<file path="config.mk">
export PLATFORM = ihp-sg13g2
export DESIGN_NAME = shift_exec_stage
export DESIGN_NICKNAME = d
export VERILOG_FILES = /design/src/rtl/shift_exec_stage.sv
export SDC_FILE = /design/constraint.sdc
export NUM_CORES = 1
export LEC_CHECK = 0
export BUFFER_PORTS_ARGS = -buffer_cell sg13g2_buf_1
export CAP_MARGIN = 15
export CORE_MARGIN = 20
export CORE_UTILIZATION = 35
export DETAILED_ROUTE_END_ITERATION = 7
export GPL_TIMING_DRIVEN = 0
export SLEW_MARGIN = 20
export SYNTH_ARGS = -nofsm -noshare
export SYNTH_HDL_FRONTEND = slang
export SYNTH_SLANG_ARGS = --single-unit
</file>
<file path="constraint.sdc">
create_clock -name CLK -period 2.3 [get_ports CLK]
set_input_delay 0 -clock CLK [delete_from_list [all_inputs] [get_ports CLK]]
set_output_delay 0 -clock CLK [all_outputs]
set_load 0.01 [all_outputs]
</file>
<file path="src/rtl/shift_exec_stage.sv">
// Execute-stage wrapper for SLL/SRL/SRA/PASS around a shared logical right shifter; 2-stage valid/ready pipe, result 1 edge after accept.
// Backpressure holds both stages (no loss/dup); FLUSH kills both stages, RST clears everything.
module shift_exec_stage #(
    parameter int CNT_W = 16
) (
    input  logic             CLK,
    input  logic             RST,
    input  logic             FLUSH,
    input  logic             IN_VALID,
    output logic             IN_READY,
    input  logic [1:0]       OPCODE,
    input  logic             USE_IMM,
    input  logic [31:0]      RS_DATA,
    input  logic [31:0]      RT_DATA,
    input  logic [4:0]       IMM_SHAMT,
    input  logic [4:0]       DEST,
    output logic [31:0]      SRL_IN,
    output logic [4:0]       SRL_SHAMT,
    input  logic [31:0]      SRL_OUT,
    output logic             OUT_VALID,
    input  logic             OUT_READY,
    output logic [31:0]      RESULT,
    output logic [4:0]       OUT_DEST,
    output logic [CNT_W-1:0] OP_COUNT
);

    localparam logic [1:0] OP_SLL  = 2'b00;
    localparam logic [1:0] OP_SRL  = 2'b01;
    localparam logic [1:0] OP_SRA  = 2'b10;

    logic             r_s1_vld;
    logic [1:0]       r_s1_op;
    logic [4:0]       r_s1_shamt;
    logic [31:0]      r_s1_opnd;
    logic [4:0]       r_s1_dest;
    logic             r_out_vld;
    logic [31:0]      r_result;
    logic [4:0]       r_out_dest;
    logic [CNT_W-1:0] r_op_count;

    logic             w_adv;
    logic             w_accept;
    logic             w_handoff;
    logic [4:0]       w_shamt_in;
    logic [31:0]      w_fill;
    logic [31:0]      w_result;
    logic             w_unused_rs;

    function automatic logic [31:0] bitrev(input logic [31:0] v);
        logic [31:0] r;
        for (int i = 0; i < 32; i++) begin
            r[i] = v[31-i];
        end
        return r;
    endfunction

    assign w_adv      = r_s1_vld & (~r_out_vld | OUT_READY);
    assign IN_READY   = ~r_s1_vld | w_adv;
    assign w_accept   = IN_VALID & IN_READY;
    assign w_handoff  = r_out_vld & OUT_READY;
    assign w_shamt_in = USE_IMM ? IMM_SHAMT : RS_DATA[4:0];
    assign w_unused_rs = ^RS_DATA[31:5];

    // Left shifts reuse the right shifter by reversing the operand on the way in and the result on the way out.
    assign SRL_IN    = (r_s1_op == OP_SLL) ? bitrev(r_s1_opnd) : r_s1_opnd;
    assign SRL_SHAMT = (r_s1_op == OP_SLL || r_s1_op == OP_SRL || r_s1_op == OP_SRA) ? r_s1_shamt : 5'd0;

    always_comb begin
        w_fill   = r_s1_opnd[31] ? ~(32'hFFFF_FFFF >> r_s1_shamt) : 32'd0;
        w_result = r_s1_opnd;
        case (r_s1_op)
            OP_SLL:  w_result = bitrev(SRL_OUT);
            OP_SRL:  w_result = SRL_OUT;
            OP_SRA:  w_result = SRL_OUT | w_fill;
            default: w_result = r_s1_opnd;
        endcase
    end

    always_ff @(posedge CLK) begin
        if (RST) begin
            r_s1_vld   <= 1'b0;
            r_s1_op    <= 2'd0;
            r_s1_shamt <= 5'd0;
            r_s1_opnd  <= 32'd0;
            r_s1_dest  <= 5'd0;
            r_out_vld  <= 1'b0;
            r_result   <= 32'd0;
            r_out_dest <= 5'd0;
            r_op_count <= '0;
        end else if (FLUSH) begin
            r_s1_vld  <= 1'b0;
            r_out_vld <= 1'b0;
        end else begin
            if (w_accept) begin
                r_s1_vld   <= 1'b1;
                r_s1_op    <= OPCODE;
                r_s1_shamt <= w_shamt_in;
                r_s1_opnd  <= RT_DATA;
                r_s1_dest  <= DEST;
            end else if (w_adv) begin
                r_s1_vld <= 1'b0;
            end
            if (w_adv) begin
                r_out_vld  <= 1'b1;
                r_result   <= w_result;
                r_out_dest <= r_s1_dest;
            end else if (OUT_READY) begin
                r_out_vld <= 1'b0;
            end
            if (w_handoff) begin
                r_op_count <= r_op_count + {{(CNT_W-1){1'b0}}, 1'b1};
            end
        end
    end

    assign OUT_VALID = r_out_vld;
    assign RESULT    = r_result;
    assign OUT_DEST  = r_out_dest;
    assign OP_COUNT  = r_op_count;

endmodule

</file>
# Yosys cells after proc, flatten, opt, wreduce, memory -nomap -nowiden
# Cells that the tools add are included.
# word_totals
mem_bits_ro	0
input_bits	114
latchBits	0
n_memories	0
ramBits	0
ff_bits	99
# classes
div_mod_pow	0
n_shift	1
n_addsub	1
multipliers	0
order_cmp	0
reduce_logical	9
n_bitwise	10
n_eq_ne	2
muxes	9
# ops
cell	count
$pmux 32 s3	1
$mux 32	2
$not 32->32	1
$or 32x32->32	1
$shr 32x5->32 const A	1
$add 16x1->16 const B	1
$mux 5	2
$reduce_and 2->1	3
$mux 1	4
$reduce_bool 2->1	2
$and 1x1->1	3
$not 1->1	3
$eq 2x1->1 const B	1
$eq 2x2->1 const B	1
$logic_not 2->1	1
$logic_or 1x1->1	2
$or 1x1->1	2
$reduce_or 2->1	1

# Logic depth before layout (Yosys ltp)
# Gate-level depths: netlist of run 1.
# logic_depth
word_depth	6
depth_mapped	7
depth_no_buf	4

# Least setup slack after synthesis of run 1
# Ideal clock, no wire load.
# synth_timing
path_type	register to register
from	register r_op_count[3] (netlist: OP_COUNT[3])
to	register r_op_count[15] (netlist: OP_COUNT[15])
stages_incl_launch_ff	6
t_arrival_ns	0.894
path_slack_ns	1.284
n_path_buf	1
cell_sequence	dfrbpq_1 and4_1 nand4_1 buf_4 nor3_2 mux2_1
# synth_between
elab_chain_len	1
# synth_rtl
element	line	source
start, declared	39	logic [CNT_W-1:0] r_op_count;
start signal, assigned	111	r_op_count <= r_op_count + {{(CNT_W-1){1'b0}}, 1'b1};
$add 16x1->16	111	
# Every way passes these cells.
# A chain may end at the register's enable or synchronous reset.

# Worst setup path in the final report of run 1
# layout_timing
from	register r_s1_op[0]
to	output SRL_IN[25]
# layout_between
elab_chain_len	2
# layout_rtl
element	line	source
start, declared	32	logic [1:0] r_s1_op;
start signal, assigned	82	r_s1_op <= 2'd0;
start signal, assigned	96	r_s1_op <= OPCODE;
$logic_not 2->1	65	assign SRL_IN = (r_s1_op == OP_SLL) ? bitrev(r_s1_opnd) : r_s1_opnd;
$mux 32	65	
end, declared	17	output logic [31:0] SRL_IN,
# Every way passes these cells.

==> impl_metrics.py, run 1 <==
metrics = {
    "status": {
        "status": "finished with violations",
        "violations": "max-fanout violations",
    },
    "drt": {
        "detail-route-antenna-nets": 0,
        "vias_per_cell": 5.66,
        "wl_metal4_um": 1730,
        "wl_um": 32600,
        "first_iter_violations": 367,
        "vias": 6257,
        "wl_metal3_um": 13500,
        "remaining_drc_errors": 0,
        "post_drt_wl_per_cell_um": 29.5,
        "routed.top_layer": "Metal5",
        "routedLengthmetal2_um": 17300,
        "drt-pass1-iter-count": 4,
    },
    "finish": {
        "num-fill-cells": 1887,
        "insertedDiodeCount": 0,
        "syn_to_final_growth_pct": 35.7,
        "fin_cells": 1105,
        "drive_gt1_share_pct": 7.06,
        "finish.net_count": 1208,
    },
    "timing": {
        "drv_slew": 0,
        "drv_fanout": 1,
        "period_minus_slack_ns": 1.97,
        "rsz0062_at_grt": "no",
        "fin_skew_ns": 0.00712,
        "fin_ws_ns": 0.333,
        "hold_viol_final": 0,
        "timing.setup.tns_ns": 0,
        "relSlewSlack_pct": 88.9,
        "finalCritPeriodShare_pct": 85.5,
        "setup_violations": 0,
        "worstMarginPinSlew_ns": 0.278,
        "fmax_mhz": 509,
    },
    "grt": {
        "grt_max_degree": 17,
        "grt_pass1_wl_um": 47900,
        "antenna_found_initial": 0,
        "grt_remaining_overflow": 0,
        "grt_pass1_vias": 6452,
        "grt_usage_pct": 9.14,
    },
    "synthesis": {
        "synthTopCellsByArea": "dfrbpq_1, mux2_1, a21oi_1",
        "yosysTopAreaCellShare_pct": 43.4,
        "yosysUniqueCellTypes": 35,
        "synth.most_common_cell": "nand2_1",
        "ys.flop_type": "dfrbpq_1",
        "synth.avg_cell_area_um2": 15.9,
        "ys_ff_latch": 99,
        "syn_area_um2": 11200,
        "synth_common_cells": "nand2_1, dfrbpq_1, a21oi_1",
        "synth_top_area_cell": "dfrbpq_1",
        "synth_warnings": 1,
        "synth_cells": 702,
        "ys_seq_area_share_pct": 43.4,
    },
    "floorplanning": {
        "die_h_um": 219,
        "die_w_um": 219,
        "start_util_pct": 36.1,
        "core-area_um2": 31000,
        "die_area_um2": 47800,
        "num_rows": 46,
        "ios": 206,
        "taps": 0,
    },
    "clock_tree": {
        "root_buffer": "buf_8",
        "cts.sinks": 99,
        "cts_buffer_depth": 2,
        "worstSkewPairLatency_ns": 0.30,
        "cts_buffers": 17,
        "clkTransAtPathRegs_ns": 0.03,
        "h-tree-depth": 4,
        "cts_setup_buffers": 0,
        "cts_tree": "built",
    },
    "pwr": {
        "static-leakage-power_uw": 1.06,
        "ir_drop_v": 0.00666,
        "power.density_nw_per_um2": 300,
    },
    "hold_path": {
        "hp-class": "input pin to flop",
        "worstHoldPathCells": 4,
    },
    "critical_path": {
        "cp_max_fo": 8,
        "required_ns": 2.30,
        "cp.arrival_ns": 1.97,
        "crit_path_end_kind": "primary output",
        "ff2ff_path_depth": 8,
        "worstSetupStartpointType": "flop",
        "critical_path_class": "flop to primary output",
    },
    "placement": {
        "pre_cts_ws_ns": 0.639,
        "port_buffers": 175,
        "hpwl_um": 27100,
        "gp_congestion": 0.525,
        "placed_cells": 1024,
    },
    "run": {
        "drv_cap": 0,
    },
}
flip-flops by register name, summed over array words and instances, names as in the netlist:
name / count
OUT_VALID: 1
r_s1_vld: 1
r_s1_op: 2
OUT_DEST: 5
r_s1_shamt: 5
RESULT: 32
r_s1_dest: 5
r_s1_opnd: 32
OP_COUNT: 16
worst max-delay path, cell delays in order, from the launching register on:
cell and delay (ns):
dfrbpq_1 0.18, buf_8 0.09, buf_8 0.08, buf_1 0.17, nor2_2 0.09, buf_4 0.11
buf_1 0.20, buf_4 0.17, buf_1 0.23, mux2_1 0.24, buf_1 0.10
power breakdown:
part,switching (µW),internal (µW)
registers,28.1,2400
clock network,545,1060
logic,271,251
through the flow:
step                      total power, µW  cell area, µm²  util, %  hold slack (ns)
after floorplan                      2730           11900        -           0.0952
after global placement               2890           13200     42.5            0.129
after detailed placement             2910           13500     43.6            0.131
after CTS                            4590           15200     49.0          0.00364
after global routing                 4710           15200     49.0           0.0144
final                                4550           15200     49.0           0.0253
placed cells by master, fill, tap and decap left out, types with 14 or more instances in the layout:
| master | count |
|---|---|
| a21oi_1 | 90 |
| a221oi_1 | 20 |
| buf_1 | 237 |
| buf_16 | 16 |
| buf_2 | 18 |
| buf_4 | 17 |
| buf_8 | 14 |
| dfrbpq_1 | 99 |
| dlygate4sd3_1 | 51 |
| inv_1 | 29 |
| mux2_1 | 73 |
| nand2_1 | 111 |
| nor2_1 | 49 |
| nor2b_1 | 32 |
| nor3_1 | 31 |
| o21ai_1 | 55 |
| tiehi | 99 |
kinds of logic after synthesis:
family / count (synthesis) / synth area share (%)
simple gates: 275 / 20.8
flops: 99 / 43.4
buf+inv: 78 / 8.10
other cells: 1 / 0.0649
mux: 73 / 11.9
xor+xnor: 8 / 1.04
compound gates: 168 / 14.7
layout make-up:
| type | instances | area [µm²] | area share (%) |
|---|---|---|---|
| Multi-Input combinational cell | 524 | 5410 | 35.7 |
| Sequential cell | 99 | 4850 | 32.0 |
| Timing Repair Buffer | 275 | 2460 | 16.2 |
| Buffer | 61 | 811 | 5.35 |
| Clock buffer | 17 | 749 | 4.94 |
| Tie cell | 99 | 719 | 4.74 |
| Inverter | 17 | 94.3 | 0.622 |
| Clock inverter | 13 | 70.8 | 0.467 |
final timing paths:
path | startpoint | end | slack (ns)
setup / recovery | r_s1_op[0] | SRL_IN[25] | 0.33
hold / removal | RS_DATA[3] | r_s1_shamt[3] | 0.03
setup reg to reg | r_s1_op[0] | RESULT[7] | 0.67
hold reg to reg | r_s1_dest[3] | OUT_DEST[3] | 0.30
timing repair:
action / CTS / global route
hold endpoints to repair: 52 / 0
gates resized for setup: 0 / 0
hold buffers: 51 / 0
routing by layer:
metal   vias up  global-route usage, %
Metal5        -                      0
Metal4        7                 0.0645
Metal3      198                   13.5
Metal2     2839                   24.2
Metal1     3213                      -
(Power assumes the default switching activity.)
==> run 2, diff against run 1 <==
- ABC_AREA: unset -> 1
==> run 2 against run 1 <==
Compared with the run above: the flow still finishes with violations (max-fanout violations); critical path depth unchanged; design area fell by 8.9%; sequential share of layout area grew 3.1 points; setup slack got worse by 0.12 ns; hold slack lost 0.0056 ns; maximum frequency down 5.8%; power hardly changed; largest cell class is now flip-flops and latches; clock-buffer cell count unchanged; critical endpoint is now SRL_IN[10]; clock power about the same; register-to-register slack got worse by 0.40 ns; first-iteration DRC count grew 4.6%; clock skew grew 0.0035 ns.
==> impl_metrics.py, run 2 <==
metrics = {
    "synthesis": {
        "synth_top_area_cell": "dfrbpq_1",
        "ys.flop_type": "dfrbpq_1",
        "ys_ff_latch": 99,
        "yosysUniqueCellTypes": 25,
        "ys_seq_area_share_pct": 51.1,
        "synth.avg_cell_area_um2": 14.6,
        "synth_cells": 650,
        "synth.most_common_cell": "o21ai_1",
        "synth_common_cells": "o21ai_1, dfrbpq_1, a21oi_1",
        "syn_area_um2": 9500,
        "yosysTopAreaCellShare_pct": 51.1,
        "synthTopCellsByArea": "dfrbpq_1, o21ai_1, a21oi_1",
        "synth_warnings": 1,
    },
    "drt": {
        "first_iter_violations": 384,
        "vias": 5902,
        "detail-route-antenna-nets": 0,
        "vias_per_cell": 5.52,
        "drt-pass1-iter-count": 4,
        "wl_um": 30200,
        "post_drt_wl_per_cell_um": 28.3,
        "remaining_drc_errors": 0,
    },
    "placement": {
        "gp_congestion": 0.537,
        "port_buffers": 176,
        "hpwl_um": 24800,
    },
    "finish": {
        "syn_to_final_growth_pct": 45.5,
        "finish.net_count": 1173,
        "layout_commonest_cell": "buf_1",
        "layout_common_cells": "buf_1, o21ai_1, dfrbpq_1, tiehi, inv_1",
        "drive_gt1_share_pct": 2.34,
        "insertedDiodeCount": 0,
    },
    "floorplanning": {
        "start_util_pct": 36.4,
        "die_h_um": 205,
        "num_rows": 42,
        "die_area_um2": 41900,
        "die_w_um": 205,
        "core-area_um2": 26100,
        "taps": 0,
        "ios": 206,
    },
    "pwr": {
        "power.density_nw_per_um2": 329,
        "static-leakage-power_uw": 0.830,
        "ir_drop_v": 0.00393,
    },
    "grt": {
        "grt_pass1_vias": 5900,
        "grt_remaining_overflow": 0,
        "antenna_found_initial": 0,
        "grt_usage_pct": 9.61,
        "grt_pass1_wl_um": 43800,
        "grt_max_degree": 17,
    },
    "hold_path": {
        "hp-class": "input pin to flop",
    },
    "clock_tree": {
        "clkTransAtPathRegs_ns": 0.03,
        "root_buffer": "buf_8",
        "cts_buffers": 17,
        "h-tree-depth": 4,
        "cts_tree": "built",
        "cts_buffer_depth": 2,
        "cts.sinks": 99,
        "worstSkewPairLatency_ns": 0.31,
        "cts_setup_buffers": 0,
    },
    "timing": {
        "period_minus_slack_ns": 2.09,
        "drv_slew": 0,
        "finalCritPeriodShare_pct": 90.8,
        "rsz0062_at_grt": "no",
        "fmax_mhz": 479,
        "hold_viol_final": 0,
        "drv_fanout": 1,
        "whs_ns": 0.0197,
        "fin_skew_ns": 0.0106,
        "relSlewSlack_pct": 88.4,
        "setup_violations": 0,
        "timing.setup.tns_ns": 0,
        "worstMarginPinSlew_ns": 0.290,
    },
    "run": {
        "drv_cap": 0,
    },
    "critical_path": {
        "cp_max_fo": 8,
        "worstSetupStartpointType": "flop",
        "crit_path_end_kind": "primary output",
        "cp.arrival_ns": 2.09,
        "critical_path_class": "flop to primary output",
        "required_ns": 2.30,
    },
    "status": {
        "violations": "max-fanout violations",
        "status": "finished with violations",
    },
}
## run 2: kinds of logic (layout without fill, tap and decap cells)
logic type / after synthesis / in the layout / synth area share (%)
multiplexers: 5 / 5 / 0.955
flip-flops: 99 / 99 / 51.1
other: 1 / 99 / 0.0764
AO/OA/AOI/OAI: 247 / 247 / 24.9
AND/OR/NAND/NOR: 175 / 175 / 14.9
buffers and inverters: 123 / 445 / 8.04
## run 2: stage by stage
step	util, %	setup WS [ns]	cell area [µm²]	total power (µW)	cells
floorplan	-	0.914	10200	2690	748
global placement	44.1	0.675	11500	2870	924
detailed placement	45.2	0.565	11800	2900	966
CTS	53.0	0.230	13800	4580	1070
global route	53.0	0.0231	13800	4710	1070
finish	53.0	0.212	13800	4550	1070
## run 2: path summary, 6_finish.rpt
| check | from | end | slack (ns) | cells past startpoint |
|---|---|---|---|---|
| max reg2reg | r_s1_op[0] | RESULT[26] | 0.27 | 11 |
| min | IMM_SHAMT[0] | r_s1_shamt[0] | 0.02 | 4 |
| max | r_s1_op[0] | SRL_IN[10] | 0.21 | 10 |
| min reg2reg | r_s1_dest[2] | OUT_DEST[2] | 0.29 | 2 |
## run 2: report_power, final
| group | switching, µW | internal, µW |
|---|---|---|
| combinational | 308 | 204 |
| clock | 536 | 1060 |
| sequential | 28.3 | 2420 |
| total | 872 | 3680 |
## run 2: per-layer routing
metal	vias up	share of wire, %	track usage (%)	wire, µm
Metal1	3026	-	-	-
Metal2	2663	50	24.0	15100
Metal3	211	45	15.2	13500
Metal4	2	5.3	0.305	1600
Metal5	-	0.0033	0	1
## run 2: repair_timing
item / 4_1_cts / 5_1_grt
hold buffers: 74 / 0
hold endpoints to repair: 68 / 0
resized for setup: 0 / 0
## run 2: area by class of cell
cell class | count | area (µm²)
inverters | 74 | 408
clock inverters | 13 | 70.8
tie cells | 99 | 719
clock buffers | 17 | 749
flip-flops and latches | 99 | 4850
repair buffers | 292 | 2790
plain buffers | 49 | 356
fillers | 1569 | 12200
multi-input cells | 427 | 3880
## run 2: worst max-delay path, cell delays in order, from the launching register on
cell and delay [ns]:
dfrbpq_1 0.16, buf_1 0.12, nor2_1 0.14, buf_1 0.12, buf_1 0.19, buf_1 0.17, buf_1 0.23, buf_1 0.15
buf_1 0.22, o21ai_1 0.15, buf_1 0.13
==> run 3, diff against run 2 <==
- BUFFER_PORTS_ARGS: -buffer_cell sg13g2_buf_1 -> -buffer_cell sg13g2_buf_2
==> run 3 against run 2 <==
Compared with the run above: the flow still finishes with violations (max-fanout violations); via count fell by 1.2%; die area unchanged; clock skew is 0.0044 ns lower; design area up 2.7%; highest routed layer unchanged.
==> impl_metrics.py, run 3 (synthesis gave the netlist of run 2 again) <==
metrics = {
    "status": {
        "status": "finished with violations",
        "violations": "max-fanout violations",
    },
    "hold_path": {
        "hp-class": "input pin to flop",
    },
    "floorplanning": {
        "core-area_um2": 26100,
        "die_area_um2": 41900,
        "taps": 0,
        "die_w_um": 205,
        "num_rows": 42,
        "ios": 206,
        "start_util_pct": 36.4,
        "die_h_um": 205,
    },
    "finish": {
        "syn_to_final_growth_pct": 49.4,
        "design_area_um2": 14200,
        "layout_common_cells": "buf_2, o21ai_1, dfrbpq_1, tiehi, buf_1",
        "drive_gt1_share_pct": 18.7,
        "insertedDiodeCount": 0,
        "layout_commonest_cell": "buf_2",
        "finish.net_count": 1176,
    },
    "timing": {
        "setup_violations": 0,
        "timing.setup.tns_ns": 0,
        "period_minus_slack_ns": 2.07,
        "hold_viol_final": 0,
        "relSlewSlack_pct": 88.3,
        "drv_slew": 0,
        "whs_ns": 0.0245,
        "fmax_mhz": 484,
        "drv_fanout": 1,
        "rsz0062_at_grt": "no",
        "finalCritPeriodShare_pct": 89.9,
        "worstMarginPinSlew_ns": 0.294,
        "fin_skew_ns": 0.00619,
    },
    "clock_tree": {
        "cts_buffers": 17,
        "cts_buffer_depth": 2,
        "worstSkewPairLatency_ns": 0.30,
        "cts_tree": "built",
        "h-tree-depth": 4,
        "root_buffer": "buf_8",
        "clkTransAtPathRegs_ns": 0.03,
        "cts.sinks": 99,
    },
    "pwr": {
        "ir_drop_v": 0.0112,
        "power.density_nw_per_um2": 324,
        "static-leakage-power_uw": 0.827,
    },
    "placement": {
        "gp_congestion": 0.537,
        "hpwl_um": 24800,
        "port_buffers": 176,
        "dpl_cell_area_um2": 12100,
    },
    "grt": {
        "grt_pass1_wl_um": 44000,
        "grt_max_degree": 17,
        "grt_usage_pct": 9.64,
        "grt_pass1_vias": 5953,
        "grt_remaining_overflow": 0,
        "antenna_found_initial": 0,
    },
    "drt": {
        "vias_per_cell": 5.43,
        "remaining_drc_errors": 0,
        "vias": 5831,
        "first_iter_violations": 366,
        "drt-pass1-iter-count": 4,
        "detail-route-antenna-nets": 0,
        "post_drt_wl_per_cell_um": 28.3,
        "wl_um": 30400,
    },
    "critical_path": {
        "worstSetupStartpointType": "flop",
        "critical_path_class": "flop to flop",
        "cp_top_family": "buffers and inverters",
        "required_ns": 2.49,
        "cp.arrival_ns": 2.25,
        "cp_max_fo": 8,
        "cp_common_cell": "buf_1",
        "crit_buf_inv": 6,
        "slowest_stage": "dlygate4sd3_1",
        "cp_cell_sequence": "nand2_1 > inv_1 > nor3_1 > buf_1 > buf_1 > inv_1 > buf_1 > nor2_1 > and3_1 > dlygate4sd3_1 > a21oi_1",
        "critPathMaxStageDelay_ns": 0.37,
        "crit_path_end_kind": "flop",
    },
    "run": {
        "drv_cap": 0,
    },
}
## run 3: cell types whose count changed in the layout (fill, tap and decap cells not counted), sizes merged
cell         change
dlygate4sd3      +3
## run 3: layout make-up
class                      count  area [µm²]
fill                        1514       11900
buffer                        49         356
clock inverter                13        70.8
clock buffer                  17         749
sequential                    99        4850
tie                           99         719
timing repair buffer         295        3160
multi-input combinational    427        3880
inverter                      74         408
## run 3: path summary, 6_finish.rpt
path	from	end	slack (ns)	depth (start not counted)
max	OUT_VALID	RESULT[13]	0.23	11
min	IMM_SHAMT[0]	r_s1_shamt[0]	0.02	4
max reg2reg	OUT_VALID	RESULT[13]	0.23	11
min reg2reg	r_s1_dest[2]	OUT_DEST[2]	0.29	2
## run 3: where the power goes
part	switching (µW)	internal, µW
Clock	545	1060
Sequential	28.3	2420
Combinational	309	236
Total	883	3710
## run 3: worst reg2reg max path, stage delays in order, from the launching register on
cell and delay, ns:
dfrbpq_1 0.19, nand2_1 0.05, inv_1 0.04, nor3_1 0.15
buf_1 0.14, buf_1 0.21, inv_1 0.11, buf_1 0.19
nor2_1 0.27, and3_1 0.18, dlygate4sd3_1 0.37, a21oi_1 0.05
## run 3: routing by layer
| metal | part of all wire, % | vias up | routed length [µm] | global-route usage, % |
|---|---|---|---|---|
| Metal5 | 0.22 | - | 66 | 0 |
| Metal4 | 5.1 | 6 | 1560 | 0.590 |
| Metal3 | 44 | 181 | 13400 | 15.3 |
| Metal2 | 50 | 2620 | 15300 | 23.6 |
| Metal1 | - | 3024 | - | - |
## run 3: repair_timing
item,CTS,global route
setup buffers,0,0
setup endpoints to repair,0,0
endpoints found under the hold margin,69,0
hold buffers,77,0
resized for setup,0,0
## run 3: through the flow
step	power (µW)	instances	utilization [%]	worst slack, ns
2_1_floorplan	2690	748	-	0.914
3_3_place_gp	2900	924	45.3	0.667
3_5_place_dp	2930	966	46.5	0.560
4_1_cts	4620	1073	54.4	0.232
5_1_grt	4740	1073	54.4	0.0738
6_report	4600	1073	54.4	0.233
